===== config.mk =====
export PLATFORM = asap7
export DESIGN_NAME = control_sequencer
export DESIGN_NICKNAME = d
export VERILOG_FILES = /design/src/rtl/cpu_ctrl_pkg.sv /design/src/rtl/opcode_decoder.sv /design/src/rtl/control_sequencer.sv
export SDC_FILE = /design/constraint.sdc
export NUM_CORES = 1
export LEC_CHECK = 0
export BUFFER_PORTS_ARGS = -buffer_cell BUFx2_ASAP7_75t_R
export CAP_MARGIN = 20
export CORE_MARGIN = 1.5
export CORE_UTILIZATION = 45
export CORNER = TC
export CTS_CLUSTER_DIAMETER = 5
export DETAILED_ROUTE_END_ITERATION = 16
export PLACE_DENSITY = 0.81
export SLEW_MARGIN = 30
export SYNTH_ARGS = -nofsm -noshare
export SYNTH_HDL_FRONTEND = slang
export SYNTH_SLANG_ARGS = --single-unit

===== constraint.sdc =====
# times in ps, capacitances in fF
create_clock -name Clock -period 582 [get_ports Clock]
set_input_delay 174.6 -clock Clock [delete_from_list [all_inputs] [get_ports Clock]]
set_output_delay 174.6 -clock Clock [all_outputs]
set_load 0.5 [all_outputs]

===== src/rtl/cpu_ctrl_pkg.sv =====
// Shared definitions for the hardwired control unit: opcodes, IR field
// positions, sequencer state encoding, opcode classes and control bundle.
package cpu_ctrl_pkg;

  localparam int OPW = 5;  // opcode width
  localparam int RFW = 4;  // register-field width

  // IR field positions: opcode on top, then Ra, Rb, Rc packed below it.
  localparam int OP_MSB = 31;
  localparam int OP_LSB = OP_MSB - OPW + 1;
  localparam int RA_MSB = OP_LSB - 1;
  localparam int RA_LSB = RA_MSB - RFW + 1;
  localparam int RB_MSB = RA_LSB - 1;
  localparam int RB_LSB = RB_MSB - RFW + 1;
  localparam int RC_MSB = RB_LSB - 1;
  localparam int RC_LSB = RC_MSB - RFW + 1;

  localparam logic [OPW-1:0] OP_ADD  = 5'b00011;
  localparam logic [OPW-1:0] OP_SUB  = 5'b00100;
  localparam logic [OPW-1:0] OP_SHR  = 5'b00101;
  localparam logic [OPW-1:0] OP_SHL  = 5'b00110;
  localparam logic [OPW-1:0] OP_ROR  = 5'b00111;
  localparam logic [OPW-1:0] OP_ROL  = 5'b01000;
  localparam logic [OPW-1:0] OP_AND  = 5'b01001;
  localparam logic [OPW-1:0] OP_OR   = 5'b01010;
  localparam logic [OPW-1:0] OP_MUL  = 5'b01110;
  localparam logic [OPW-1:0] OP_DIV  = 5'b01111;
  localparam logic [OPW-1:0] OP_NEG  = 5'b10000;
  localparam logic [OPW-1:0] OP_NOT  = 5'b10001;
  localparam logic [OPW-1:0] OP_NOP  = 5'b11010;
  localparam logic [OPW-1:0] OP_HALT = 5'b11011;

  typedef enum logic [3:0] {
    S_T0   = 4'd0,
    S_T1   = 4'd1,
    S_T2   = 4'd2,
    S_T3   = 4'd3,
    S_T4   = 4'd4,
    S_T5   = 4'd5,
    S_T6   = 4'd6,
    S_HALT = 4'd15
  } state_t;

  typedef enum logic [2:0] {
    CL_ALU3,
    CL_MULDIV,
    CL_UNARY,
    CL_NOP,
    CL_HALT,
    CL_ILLEGAL
  } op_class_t;

  // One bit per datapath control strobe; cleared as a unit each cycle.
  typedef struct packed {
    logic pc_out;
    logic zlow_out;
    logic zhigh_out;
    logic mdr_out;
    logic r_out;
    logic mar_in;
    logic pc_in;
    logic mdr_in;
    logic ir_in;
    logic y_in;
    logic z_in;
    logic r_in;
    logic hi_in;
    logic lo_in;
    logic inc_pc;
    logic read;
    logic gra;
    logic grb;
    logic grc;
  } ctrl_t;

endpackage


===== src/rtl/opcode_decoder.sv =====
// Maps the IR opcode field onto the execute-sequence class it follows.
module opcode_decoder
  import cpu_ctrl_pkg::*;
(
  input  logic [OPW-1:0] opcode,
  output op_class_t      op_class
);

  // Pure lookup: every opcode lands in exactly one class.
  always_comb begin
    unique case (opcode)
      OP_ADD, OP_SUB, OP_SHR, OP_SHL,
      OP_ROR, OP_ROL, OP_AND, OP_OR: op_class = CL_ALU3;
      OP_MUL, OP_DIV:                op_class = CL_MULDIV;
      OP_NEG, OP_NOT:                op_class = CL_UNARY;
      OP_NOP:                        op_class = CL_NOP;
      OP_HALT:                       op_class = CL_HALT;
      default:                       op_class = CL_ILLEGAL;
    endcase
  end

endmodule


===== src/rtl/control_sequencer.sv =====
// Hardwired fetch/decode/execute control unit for the datapath. Controls are
// combinational from the state register and the IR opcode; Clear low forces
// every control strobe low in the same cycle so an aborted instruction can
// never write a register.
module control_sequencer
  import cpu_ctrl_pkg::*;
(
  input  logic           Clock,
  input  logic           Clear,
  input  logic [31:0]    IR,
  input  logic           MemReady,
  input  logic           Stop,
  output logic           PCout,
  output logic           Zlowout,
  output logic           Zhighout,
  output logic           MDRout,
  output logic           Rout,
  output logic           MARin,
  output logic           PCin,
  output logic           MDRin,
  output logic           IRin,
  output logic           Yin,
  output logic           Zin,
  output logic           Rin,
  output logic           HIin,
  output logic           LOin,
  output logic           IncPC,
  output logic           Read,
  output logic [OPW-1:0] ALU_op,
  output logic           Gra,
  output logic           Grb,
  output logic           Grc,
  output logic           Run,
  output logic           IllegalOp
);

  state_t         state, state_nxt;
  op_class_t      op_class;
  logic [OPW-1:0] opcode;
  logic           t1_wait;     // set once T1 has already spent a cycle waiting
  logic           illegal_op;
  ctrl_t          ctrl;
  logic [OPW-1:0] alu_op;
  state_t         end_state;   // where the last step of an instruction goes

  // Register fields are consumed downstream through Gra/Grb/Grc.
  logic unused_ir;
  assign unused_ir = ^IR[RA_MSB:0];

  assign opcode = IR[OP_MSB:OP_LSB];

  opcode_decoder u_decoder (
    .opcode   (opcode),
    .op_class (op_class)
  );

  assign end_state = Stop ? S_HALT : S_T0;

  // State, T1 wait tracking and the sticky illegal-opcode flag.
  // NOTE: sequential state uses non-blocking assignments so every flop samples
  // pre-edge values; blocking here would create order-dependent races.
  always_ff @(posedge Clock) begin
    if (!Clear) begin
      state      <= S_T0;
      t1_wait    <= 1'b0;
      illegal_op <= 1'b0;
    end else begin
      state   <= state_nxt;
      t1_wait <= (state == S_T1) && !MemReady;
      if (state == S_T2 && op_class == CL_ILLEGAL) illegal_op <= 1'b1;
    end
  end

  // Next state and per-step control strobes.
  // NOTE: every output of this block gets a default first, so no path through
  // the case can leave a variable unassigned and infer a latch.
  always_comb begin
    state_nxt = state;
    ctrl      = '0;
    alu_op    = '0;
    unique case (state)
      S_T0: begin
        ctrl.pc_out = 1'b1;
        ctrl.mar_in = 1'b1;
        ctrl.inc_pc = 1'b1;
        ctrl.z_in   = 1'b1;
        state_nxt   = S_T1;
      end
      S_T1: begin
        ctrl.zlow_out = 1'b1;
        ctrl.pc_in    = !t1_wait;
        ctrl.read     = 1'b1;
        ctrl.mdr_in   = 1'b1;
        if (MemReady) state_nxt = S_T2;
      end
      S_T2: begin
        ctrl.mdr_out = 1'b1;
        ctrl.ir_in   = 1'b1;
        unique case (op_class)
          CL_NOP, CL_ILLEGAL: state_nxt = end_state;
          CL_HALT:            state_nxt = S_HALT;
          default:            state_nxt = S_T3;
        endcase
      end
      S_T3: begin
        state_nxt = S_T4;
        unique case (op_class)
          CL_ALU3: begin
            ctrl.grb  = 1'b1;
            ctrl.r_out = 1'b1;
            ctrl.y_in = 1'b1;
          end
          CL_MULDIV: begin
            ctrl.gra  = 1'b1;
            ctrl.r_out = 1'b1;
            ctrl.y_in = 1'b1;
          end
          CL_UNARY: begin
            ctrl.grb   = 1'b1;
            ctrl.r_out = 1'b1;
            ctrl.z_in  = 1'b1;
            alu_op     = opcode;
          end
          default: state_nxt = S_T0;  // IR changed under us: restart cleanly
        endcase
      end
      S_T4: begin
        unique case (op_class)
          CL_ALU3, CL_MULDIV: begin
            ctrl.grc   = (op_class == CL_ALU3);
            ctrl.grb   = (op_class == CL_MULDIV);
            ctrl.r_out = 1'b1;
            ctrl.z_in  = 1'b1;
            alu_op     = opcode;
            state_nxt  = S_T5;
          end
          CL_UNARY: begin
            ctrl.zlow_out = 1'b1;
            ctrl.gra      = 1'b1;
            ctrl.r_in     = 1'b1;
            state_nxt     = end_state;
          end
          default: state_nxt = S_T0;
        endcase
      end
      S_T5: begin
        unique case (op_class)
          CL_ALU3: begin
            ctrl.zlow_out = 1'b1;
            ctrl.gra      = 1'b1;
            ctrl.r_in     = 1'b1;
            state_nxt     = end_state;
          end
          CL_MULDIV: begin
            ctrl.zlow_out = 1'b1;
            ctrl.lo_in    = 1'b1;
            state_nxt     = S_T6;
          end
          default: state_nxt = S_T0;
        endcase
      end
      S_T6: begin
        ctrl.zhigh_out = 1'b1;
        ctrl.hi_in     = 1'b1;
        state_nxt      = end_state;
      end
      S_HALT:  state_nxt = S_HALT;
      default: state_nxt = S_T0;
    endcase
    if (!Clear) begin
      ctrl   = '0;
      alu_op = '0;
    end
  end

  assign PCout     = ctrl.pc_out;
  assign Zlowout   = ctrl.zlow_out;
  assign Zhighout  = ctrl.zhigh_out;
  assign MDRout    = ctrl.mdr_out;
  assign Rout      = ctrl.r_out;
  assign MARin     = ctrl.mar_in;
  assign PCin      = ctrl.pc_in;
  assign MDRin     = ctrl.mdr_in;
  assign IRin      = ctrl.ir_in;
  assign Yin       = ctrl.y_in;
  assign Zin       = ctrl.z_in;
  assign Rin       = ctrl.r_in;
  assign HIin      = ctrl.hi_in;
  assign LOin      = ctrl.lo_in;
  assign IncPC     = ctrl.inc_pc;
  assign Read      = ctrl.read;
  assign Gra       = ctrl.gra;
  assign Grb       = ctrl.grb;
  assign Grc       = ctrl.grc;
  assign ALU_op    = alu_op;
  assign Run       = Clear && (state != S_HALT);
  assign IllegalOp = illegal_op;

endmodule


=== Word-level counts from Yosys, hierarchy flattened ===
Memories as Yosys holds them, arrays and structs flattened.
Index checks and enable logic that the tools add are counted.

* Register bits: 6
* Latch bits: 0
* Bits in writable memories: 0
* Memory bits (read-only): 96
* Bits of input ports: 36
* Output and inout bits: 26
* Word-level logic and storage cells: 62
* Memories: 1

* $add $sub $neg: 0
* Multipliers: 0
* Div/mod/pow operators: 0
* $lt $le $gt $ge: 0
* Equal/unequal tests: 14
* Shift operators: 0
* Mux-type cells: 33
* Bitwise gates (word level): 0
* Reductions and logical operators: 11

{| class="wikitable"
|+ Memories
! name !! depth !! width !! read ports !! clocked after memory_dff !! wr ports !! RTL line !! RTL
|-
| (no name shown) || 32 || 3 || 1 || 0 || 0 || opcode_decoder.sv:11 || <nowiki>unique case (opcode)</nowiki>
|}

{| class="wikitable"
|+ Operator list
! operator !! count
|-
| 4-bit case mux with 8 select lines || 1
|-
| 4-bit case mux with 2 select lines || 3
|-
| 19-bit two-way mux || 1
|-
| 5-bit two-way mux || 3
|-
| 1-bit two-way mux || 13
|-
| 4-bit by 3-bit == test with 1-bit output, second input constant || 3
|-
| 5-bit case mux with 2 select lines || 1
|-
| 1-bit case mux with 3 select lines || 3
|-
| 4-bit by 2-bit == test with 1-bit output, second input constant || 2
|-
| 4-bit two-way mux || 2
|-
| 3-bit by 2-bit == test with 1-bit output, second input constant || 2
|-
| 3-bit == test, second input constant || 2
|-
| 1-bit case mux with 2 select lines || 3
|-
| 2-bit OR reduction || 3
|-
| 4-bit by 1-bit == test with 1-bit output, second input constant || 1
|-
| 4-bit == test, second input constant || 1
|-
| 4-bit zero test || 1
|-
| 2-bit two-way mux || 2
|-
| 4-bit != test, second input constant || 1
|-
| 3-bit by 1-bit == test with 1-bit output, second input constant || 1
|-
| 1-bit logical AND || 3
|-
| 3-bit zero test || 1
|-
| 3-bit two-way mux || 1
|-
| 3-bit OR reduction || 1
|-
| 2 further kinds || 3
|}

=== Longest topological paths before layout ===
Gate-level depths: netlist of the first run.
An unclocked memory read counts as a cell.

* Depth after elaboration: 6
* Depth in mapped cells: 8
* Gate-level depth less buffers: 6

=== Modules after synthesis ===
Synthesis of the first run repeated with hierarchy kept, for this count alone.

* Cell total of the unflattened synthesis: 116
* Area total of the unflattened synthesis: 12.276 µm²

{| class="wikitable"
|+ Modules (own cells, without submodules)
! module !! times used !! cells each !! area an instance (µm²) !! sequential area each (µm²)
|-
| control_sequencer || 1 || 96 || 10.468 || 1.750
|-
| opcode_decoder || 1 || 20 || 1.808 || 0.000
|}

=== Worst setup path after synthesis of the first run ===
OpenSTA, ideal clock, no wires.

* Kind: input -> output
* Start point: input port IR[29]
* End point: output port Gra
* Data arrival time: 360.2 ps
* Required time: 407.4 ps
* Slack: 47.2 ps
* Stages on the path: 8
* Buffers on the path: 2
* Cell sequence: BUFx6f > XNOR2x1 > AO21x2 > NOR2x2 > AO21x1 > OA211x2 > BUFx6f > AO21x2

* Longest elaborated chain between the ends: 5
* Elaborated cells between the ends (all ways): 9
* Those cells by class: eq/ne (2); mux (5); reduce/logical (1); memory (1)

{| class="wikitable"
|+ Ends and longest elaborated chain
! item !! RTL line !! RTL
|-
| start: declaration || control_sequencer.sv:10 || <nowiki>input logic [31:0] IR,</nowiki>
|-
| memory 32 x 3 bit * || - ||
|-
| 3-bit by 2-bit == test with 1-bit output (tied with other cells) || control_sequencer.sv:128 || <nowiki>unique case (op_class)</nowiki>
|-
| 1-bit two-way mux, on equally long branches || control_sequencer.sv:128, control_sequencer.sv:107, control_sequencer.sv:147 ||
|-
| 1-bit case mux with 3 select lines * || control_sequencer.sv:81 || <nowiki>unique case (state)</nowiki>
|-
| 19-bit two-way mux * || control_sequencer.sv:170 || <nowiki>if (!Clear) begin</nowiki>
|-
| end: declaration || control_sequencer.sv:30 || <nowiki>output logic Gra,</nowiki>
|}

Every way passes the cells marked *; elsewhere a longest branch is shown, timed or not.

=== Worst setup path after layout of the first run ===
* Start point: input port IR[30]
* End point: output port Gra

Same word-level chain as after synthesis.

==> results of run 1 <==
==> flip-flops by register name, summed over array words and instances, names as in the netlist <==
name,count
t1_wait,1
state,4
IllegalOp,1
==> power groups by stage <==
stage,clock [mW],combinational [mW],sequential (mW)
detailed placement,0,0.0238,0.0160
floorplan,0,0.0207,0.0149
global route,0.0102,0.0248,0.0158
CTS,0.00963,0.0238,0.0157
finish,0.00953,0.0236,0.0158
global placement,0,0.0235,0.0159
==> cell type report <==
type                       count  area [um^2]
clock buffer                   3        0.219
fill                         184         11.7
inverter                      13        0.583
tap                           38         1.11
multi-input combinational     92         9.65
sequential                     6         1.75
timing repair buffer          36         2.65
==> worst max-delay path: cells and delay by family <==
family                    cells  cell delay, ps
AOI/OAI and AO/OA             4             119
xor gates and xnor gates      1              29
buffers and inverters         2              53
and+or+nand+nor               1              17
==> per-stage QoR <==
stage / instance area [um^2] / setup WS (ps) / cells / utilization [%] / power [mW]
4_1_cts: 16.0 / 13.4 / 188 / 57.6 / 0.0491
2_1_floorplan: 13.4 / 47.2 / 125 / - / 0.0356
5_1_grt: 16.0 / 8.74 / 188 / 57.6 / 0.0508
3_5_place_dp: 15.7 / 13.5 / 185 / 56.8 / 0.0398
6_report: 16.0 / 13.5 / 188 / 57.6 / 0.0489
3_3_place_gp: 15.7 / 15.0 / 185 / 56.8 / 0.0394
==> routing by layer <==
layer	part of all wire, %	up-vias	wire length, um
M6	0	0	0
M4	11	19	34
M2	38	611	116
M3	45	81	137
M5	4.3	0	13
M7	0	-	0
M1	-	486	-
==> layout by cell type (no fill, tap or decap) <==
cell type and n:
AND4x1 9, AND2x2 15, OA21x2 16, OR2x2 6, OR4x1 1, INVx2 1
NAND2x1 1, AO21x1 8, AND5x1 3, DFFHQNx1 6, NOR2x1 3, AO211x2 1
OA31x2 4, INVx1 12, AO21x2 2, NOR2x2 2, BUFx3 2, AO32x1 2
XNOR2x1 1, XOR2x1 1, BUFx2 37, OA211x2 2, AND3x1 12, OAI21x1 1
OR3x1 2
==> final timing paths <==
kind / end / slack (ps)
max: Gra / 14
min: IllegalOp / 68
max reg2reg: state[0] / 305
min reg2reg: IllegalOp / 68
==> cells by family after synthesis <==
family	share of synthesized area [%]
xor+xnor	2.61
flops	13.1
compound gates	31.6
simple gates	37.9
buf+inv	14.9
==> flow_metrics.env, run 1 <==
export IMPL_worst_skew_pair_late_latency_ps=36
export IMPL_synth_ff_type="DFFHQNx1"
export IMPL_finalNetCount=188
export IMPL_yosysWarnings=1
export IMPL_finalSetupViolCount=0
export IMPL_seq_power_share_pct=32.2
export IMPL_grt_use_total_pct=5.19
export IMPL_cts_buffers=3
export IMPL_die_h_um=8.46
export IMPL_max_cap_viol_count=0
export IMPL_drv_slew=0
export IMPL_switchingPower_uw=17.2
export IMPL_cp_data_required_time_ps=407
export IMPL_antenna_cells=0
export IMPL_finalCriticalPeriod_ps=568
export IMPL_crit_type="primary input to primary output"
export IMPL_dpl_hpwl_um=254
export IMPL_grt_most_used_layer="M2"
export IMPL_initialDrtViolationCount=47
export IMPL_m2_usage_pct=10.9
export IMPL_io_buffers=34
export IMPL_use_m4_pct=2.60
export IMPL_drive_gt1_share_pct=58.7
export IMPL_wl_per_cell_um=1.61
export IMPL_die_w_um=8.46
export IMPL_synthDistinctLibCells=26
export IMPL_hold_viol=0
export IMPL_cts_htree_levels=1
export IMPL_synth_most_common_cell="OA21x2"
export IMPL_postCtsHoldBufs=0
export IMPL_max_freq_mhz=1760
export IMPL_cts_max_path_buffers=2
export IMPL_use_m3_pct=10.0
export IMPL_startpoint="IR[30]"
export IMPL_syn_num_nets=161
export IMPL_rsz0062_at_grt="false"
export IMPL_wirelength_um=302
export IMPL_core_um2=27.7
export IMPL_endpoint_kind="primary output"
export IMPL_p_leak_nw=15.5
export IMPL_finalCritPeriodShare_pct=97.7
export IMPL_p_per_area_nw_per_um2=3060
export IMPL_clkPwrFrac_pct=19.5
export IMPL_cts_setup_buffers=0
export IMPL_p_int_uw=31.7
export IMPL_detailroute_via_count=1197
export IMPL_cts_tree="built"
export IMPL_synth_commonest_cells="OA21x2 (16), AND2x2 (15), AND3x1 (12), INVx1 (12), AND4x1 (9)"
export IMPL_dr_pass1_iters=2
export IMPL_grt_pass1_wl_um=484
export IMPL_synth_seq_cells=6
export IMPL_start_kind="primary input"
export IMPL_crit_path_max_incr_delay_ps=38
export IMPL_crit_chain="BUFx2 > XNOR2x1 > AO21x2 > NOR2x2 > AO21x1 > OA211x2 > AO21x2 > BUFx2"
export IMPL_syn_area_um2=13.4
export IMPL_async_reset_ff_share_pct=0
export IMPL_drcViolationCount=0
export IMPL_synth_seq_area_share_pct=13.1
export IMPL_clockRootBuffer="BUFx2"
export IMPL_cts_resized=0
export IMPL_status="finished, final reports clean"
export IMPL_row_count=19
export IMPL_dieArea_um2=71.5
export IMPL_switching_share_pct=35.2
export IMPL_via_per_inst=6.37
export IMPL_grt_max_degree=19
export IMPL_syn_to_final_growth_pct=19.2
export IMPL_reg2reg_depth=6
export IMPL_io_pins=62
export IMPL_first_global_vias=1099
export IMPL_gp_congestion=0.484
export IMPL_globalRouteOverflowTotal=0
export IMPL_ir_drop_mv=1.46
export IMPL_critPathSlowestCell="OA211x2"
export IMPL_avgSynthCellArea_um2=0.107
export IMPL_start_util_pct=48.4
export IMPL_worstHoldStart="IllegalOp"
export IMPL_holdPathStages=2
export IMPL_cp_arrival_ps=394
export IMPL_synth_area_leaders="DFFHQNx1 (13%), OA21x2 (12%), AND2x2 (9.8%)"
export IMPL_clkTransAtPathRegs_ps=13
export IMPL_yosys_area_top_type="DFFHQNx1"
export IMPL_synth_cells=125
export IMPL_drtAntennaViolNets=0
export IMPL_power_frac_comb_pct=48.3
export IMPL_critPathMaxFanout=12
export IMPL_cts_num_sinks=6
export IMPL_timing_rr_start="state[2]"
export IMPL_worst_pin_slew_ps=82.1
export IMPL_skew_ps=1.96
export IMPL_worstHoldPathType="register to register"
export IMPL_timing_hold_ws_ps=68.1
export IMPL_setup_tns_final_ps=0
export IMPL_synth_top_area_share_pct=13.1
export IMPL_maxSlewHeadroom_pct=74.3
(Power assumes the default switching activity.)
==> run 2, diff against run 1 <==
==> constraint.sdc (replaced) <==
# times in ps, capacitances in fF
create_clock -name Clock -period 582 [get_ports Clock]
set_input_delay 116.4 -clock Clock [delete_from_list [all_inputs] [get_ports Clock]]
set_output_delay 116.4 -clock Clock [all_outputs]
set_load 0.5 [all_outputs]
==> run 2 against run 1 <==
Clock skew is 0.56 ps lower. Clock power increased by 2.3%. Final area is 1.1% lower. First-iteration DRC count shrank 15%. Worst setup slack better by 110 ps. Routed wire length fell by 2.6%. Total power is 0.62% lower. Largest power group unchanged.
==> flow_metrics.env, run 2 (synthesis gave the netlist of run 1 again) <==
export IMPL_status="finished, final reports clean"
export IMPL_critPathSlowestCell="OA211x2"
export IMPL_finalCriticalPeriod_ps=459
export IMPL_power_frac_comb_pct=47.6
export IMPL_seq_area_um2=1.75
export IMPL_drive_gt1_share_pct=58.1
export IMPL_worst_r2r_endpoint="state[0]"
export IMPL_syn_to_final_growth_pct=17.8
export IMPL_io_buffers=34
export IMPL_final_cell_mix="BUFx2 (37), OA21x2 (16), AND2x2 (15)"
export IMPL_ir_drop_mv=1.26
export IMPL_cts_num_sinks=6
export IMPL_clockRootBuffer="BUFx2"
export IMPL_antenna_cells=0
export IMPL_worstHoldPathType="register to register"
export IMPL_multi_input_area_um2=9.65
export IMPL_gp_congestion=0.483
export IMPL_dp_cells=183
export IMPL_top_register="state"
export IMPL_worstHoldStart="IllegalOp"
export IMPL_first_global_vias=1107
export IMPL_hold_viol=0
export IMPL_max_freq_mhz=2180
export IMPL_timing_rr_start="state[2]"
export IMPL_postCtsHoldBufs=0
export IMPL_io_pins=62
export IMPL_crit_chain="BUFx2 > XNOR2x1 > AO21x2 > NOR2x2 > AO21x1 > OA211x2 > AO21x2 > BUFx2"
export IMPL_cp_arrival_ps=343
export IMPL_whs_endpoint="IllegalOp"
export IMPL_drv_slew=0
export IMPL_start_util_pct=48.4
export IMPL_startpoint="IR[30]"
export IMPL_wl_per_cell_um=1.58
export IMPL_worst_skew_pair_late_latency_ps=36
export IMPL_stdcell_count=186
export IMPL_p_leak_nw=15.2
export IMPL_maxSlewHeadroom_pct=74.5
export IMPL_die_h_um=8.46
export IMPL_max_cap_viol_count=0
export IMPL_die_w_um=8.46
export IMPL_mostFrequentLayoutCell="BUFx2"
export IMPL_r2r_slack_ps=306
export IMPL_final_util_pct=57.0
export IMPL_cts_setup_buffers=0
export IMPL_start_kind="primary input"
export IMPL_p_int_uw=31.4
export IMPL_globalRouteOverflowTotal=0
export IMPL_clkPwrFrac_pct=20.1
export IMPL_largest_register_ff_count=4
export IMPL_drtAntennaViolNets=0
export IMPL_grt_use_total_pct=5.33
export IMPL_endpoint_kind="primary output"
export IMPL_switching_share_pct=35.4
export IMPL_cts_tree="built"
export IMPL_setup_tns_final_ps=0
export IMPL_dpl_hpwl_um=249
export IMPL_cts_htree_levels=1
export IMPL_worst_pin_slew_ps=81.5
export IMPL_switchingPower_uw=17.2
export IMPL_cts_buffers=3
export IMPL_cts_resized=0
export IMPL_detailroute_via_count=1129
export IMPL_core_um2=27.7
export IMPL_grt_pass1_wl_um=497
export IMPL_dr_pass1_iters=3
export IMPL_critPathMaxFanout=12
export IMPL_row_count=19
export IMPL_crit_path_max_incr_delay_ps=38
export IMPL_clkTransAtPathRegs_ps=13
export IMPL_cts_max_path_buffers=2
export IMPL_p_per_area_nw_per_um2=3080
export IMPL_holdPathStages=2
export IMPL_seq_power_share_pct=32.3
export IMPL_timing_hold_ws_ps=67.6
export IMPL_drcViolationCount=0
export IMPL_dieArea_um2=71.5
export IMPL_finalSetupViolCount=0
export IMPL_crit_type="primary input to primary output"
export IMPL_finalNetCount=186
export IMPL_reg2reg_depth=6
export IMPL_skew_ps=1.40
export IMPL_via_per_inst=6.07
export IMPL_initialDrtViolationCount=40
export IMPL_finalCritPeriodShare_pct=78.9
export IMPL_cp_data_required_time_ps=466
export IMPL_rsz0062_at_grt="false"
export IMPL_grt_max_degree=19
export IMPL_nFillCells=171
export IMPL_wirelength_um=294
-- run 2: layout make-up --
class,count,area share [%]
flip-flops and latches,6,11.1
clock buffers,3,1.39
well taps,38,7.02
multi-input cells,92,61.1
inverters,13,3.69
repair buffers,34,15.7
-- run 2: worst max path at each step --
stage          endpoint  slack, ps
2_1_floorplan       Gra        164
3_3_place_gp        Gra        126
3_5_place_dp        Gra        123
4_1_cts             Gra        123
5_1_grt             Gra        116
6_report            Gra        123
-- run 2: layer usage --
layer,share of wire [%],vias to the layer above,routed length (um),global-route usage (%)
M7,0,-,0,0
M6,0,0,0,0
M5,4.8,0,14,2.28
M4,13,16,37,2.37
M3,43,77,127,9.79
M2,39,554,114,11.7
M1,-,482,-,-
-- run 2: power groups by stage --
stage	Combinational, mW	Sequential, mW	Clock, mW
2_1_floorplan	0.0207	0.0149	0
3_3_place_gp	0.0231	0.0159	0
3_5_place_dp	0.0233	0.0160	0
4_1_cts	0.0234	0.0157	0.00988
5_1_grt	0.0244	0.0158	0.0105
6_report	0.0231	0.0157	0.00975
-- run 2: through the flow --
stage	power, mW	cell area (um^2)	setup slack [ps]
final	0.0486	15.8	123
after global routing	0.0507	15.8	116
after CTS	0.0489	15.8	123
after detailed placement	0.0393	15.6	123
after global placement	0.0390	15.6	126
after floorplan	0.0356	13.4	164
-- run 2: worst max-delay path, delay by kind of cell --
kind | cells | cell delay, ps
AO/OA/AOI/OAI | 4 | 121
buffers and inverters | 2 | 53
XOR/XNOR | 1 | 29
AND/OR/NAND/NOR | 1 | 20
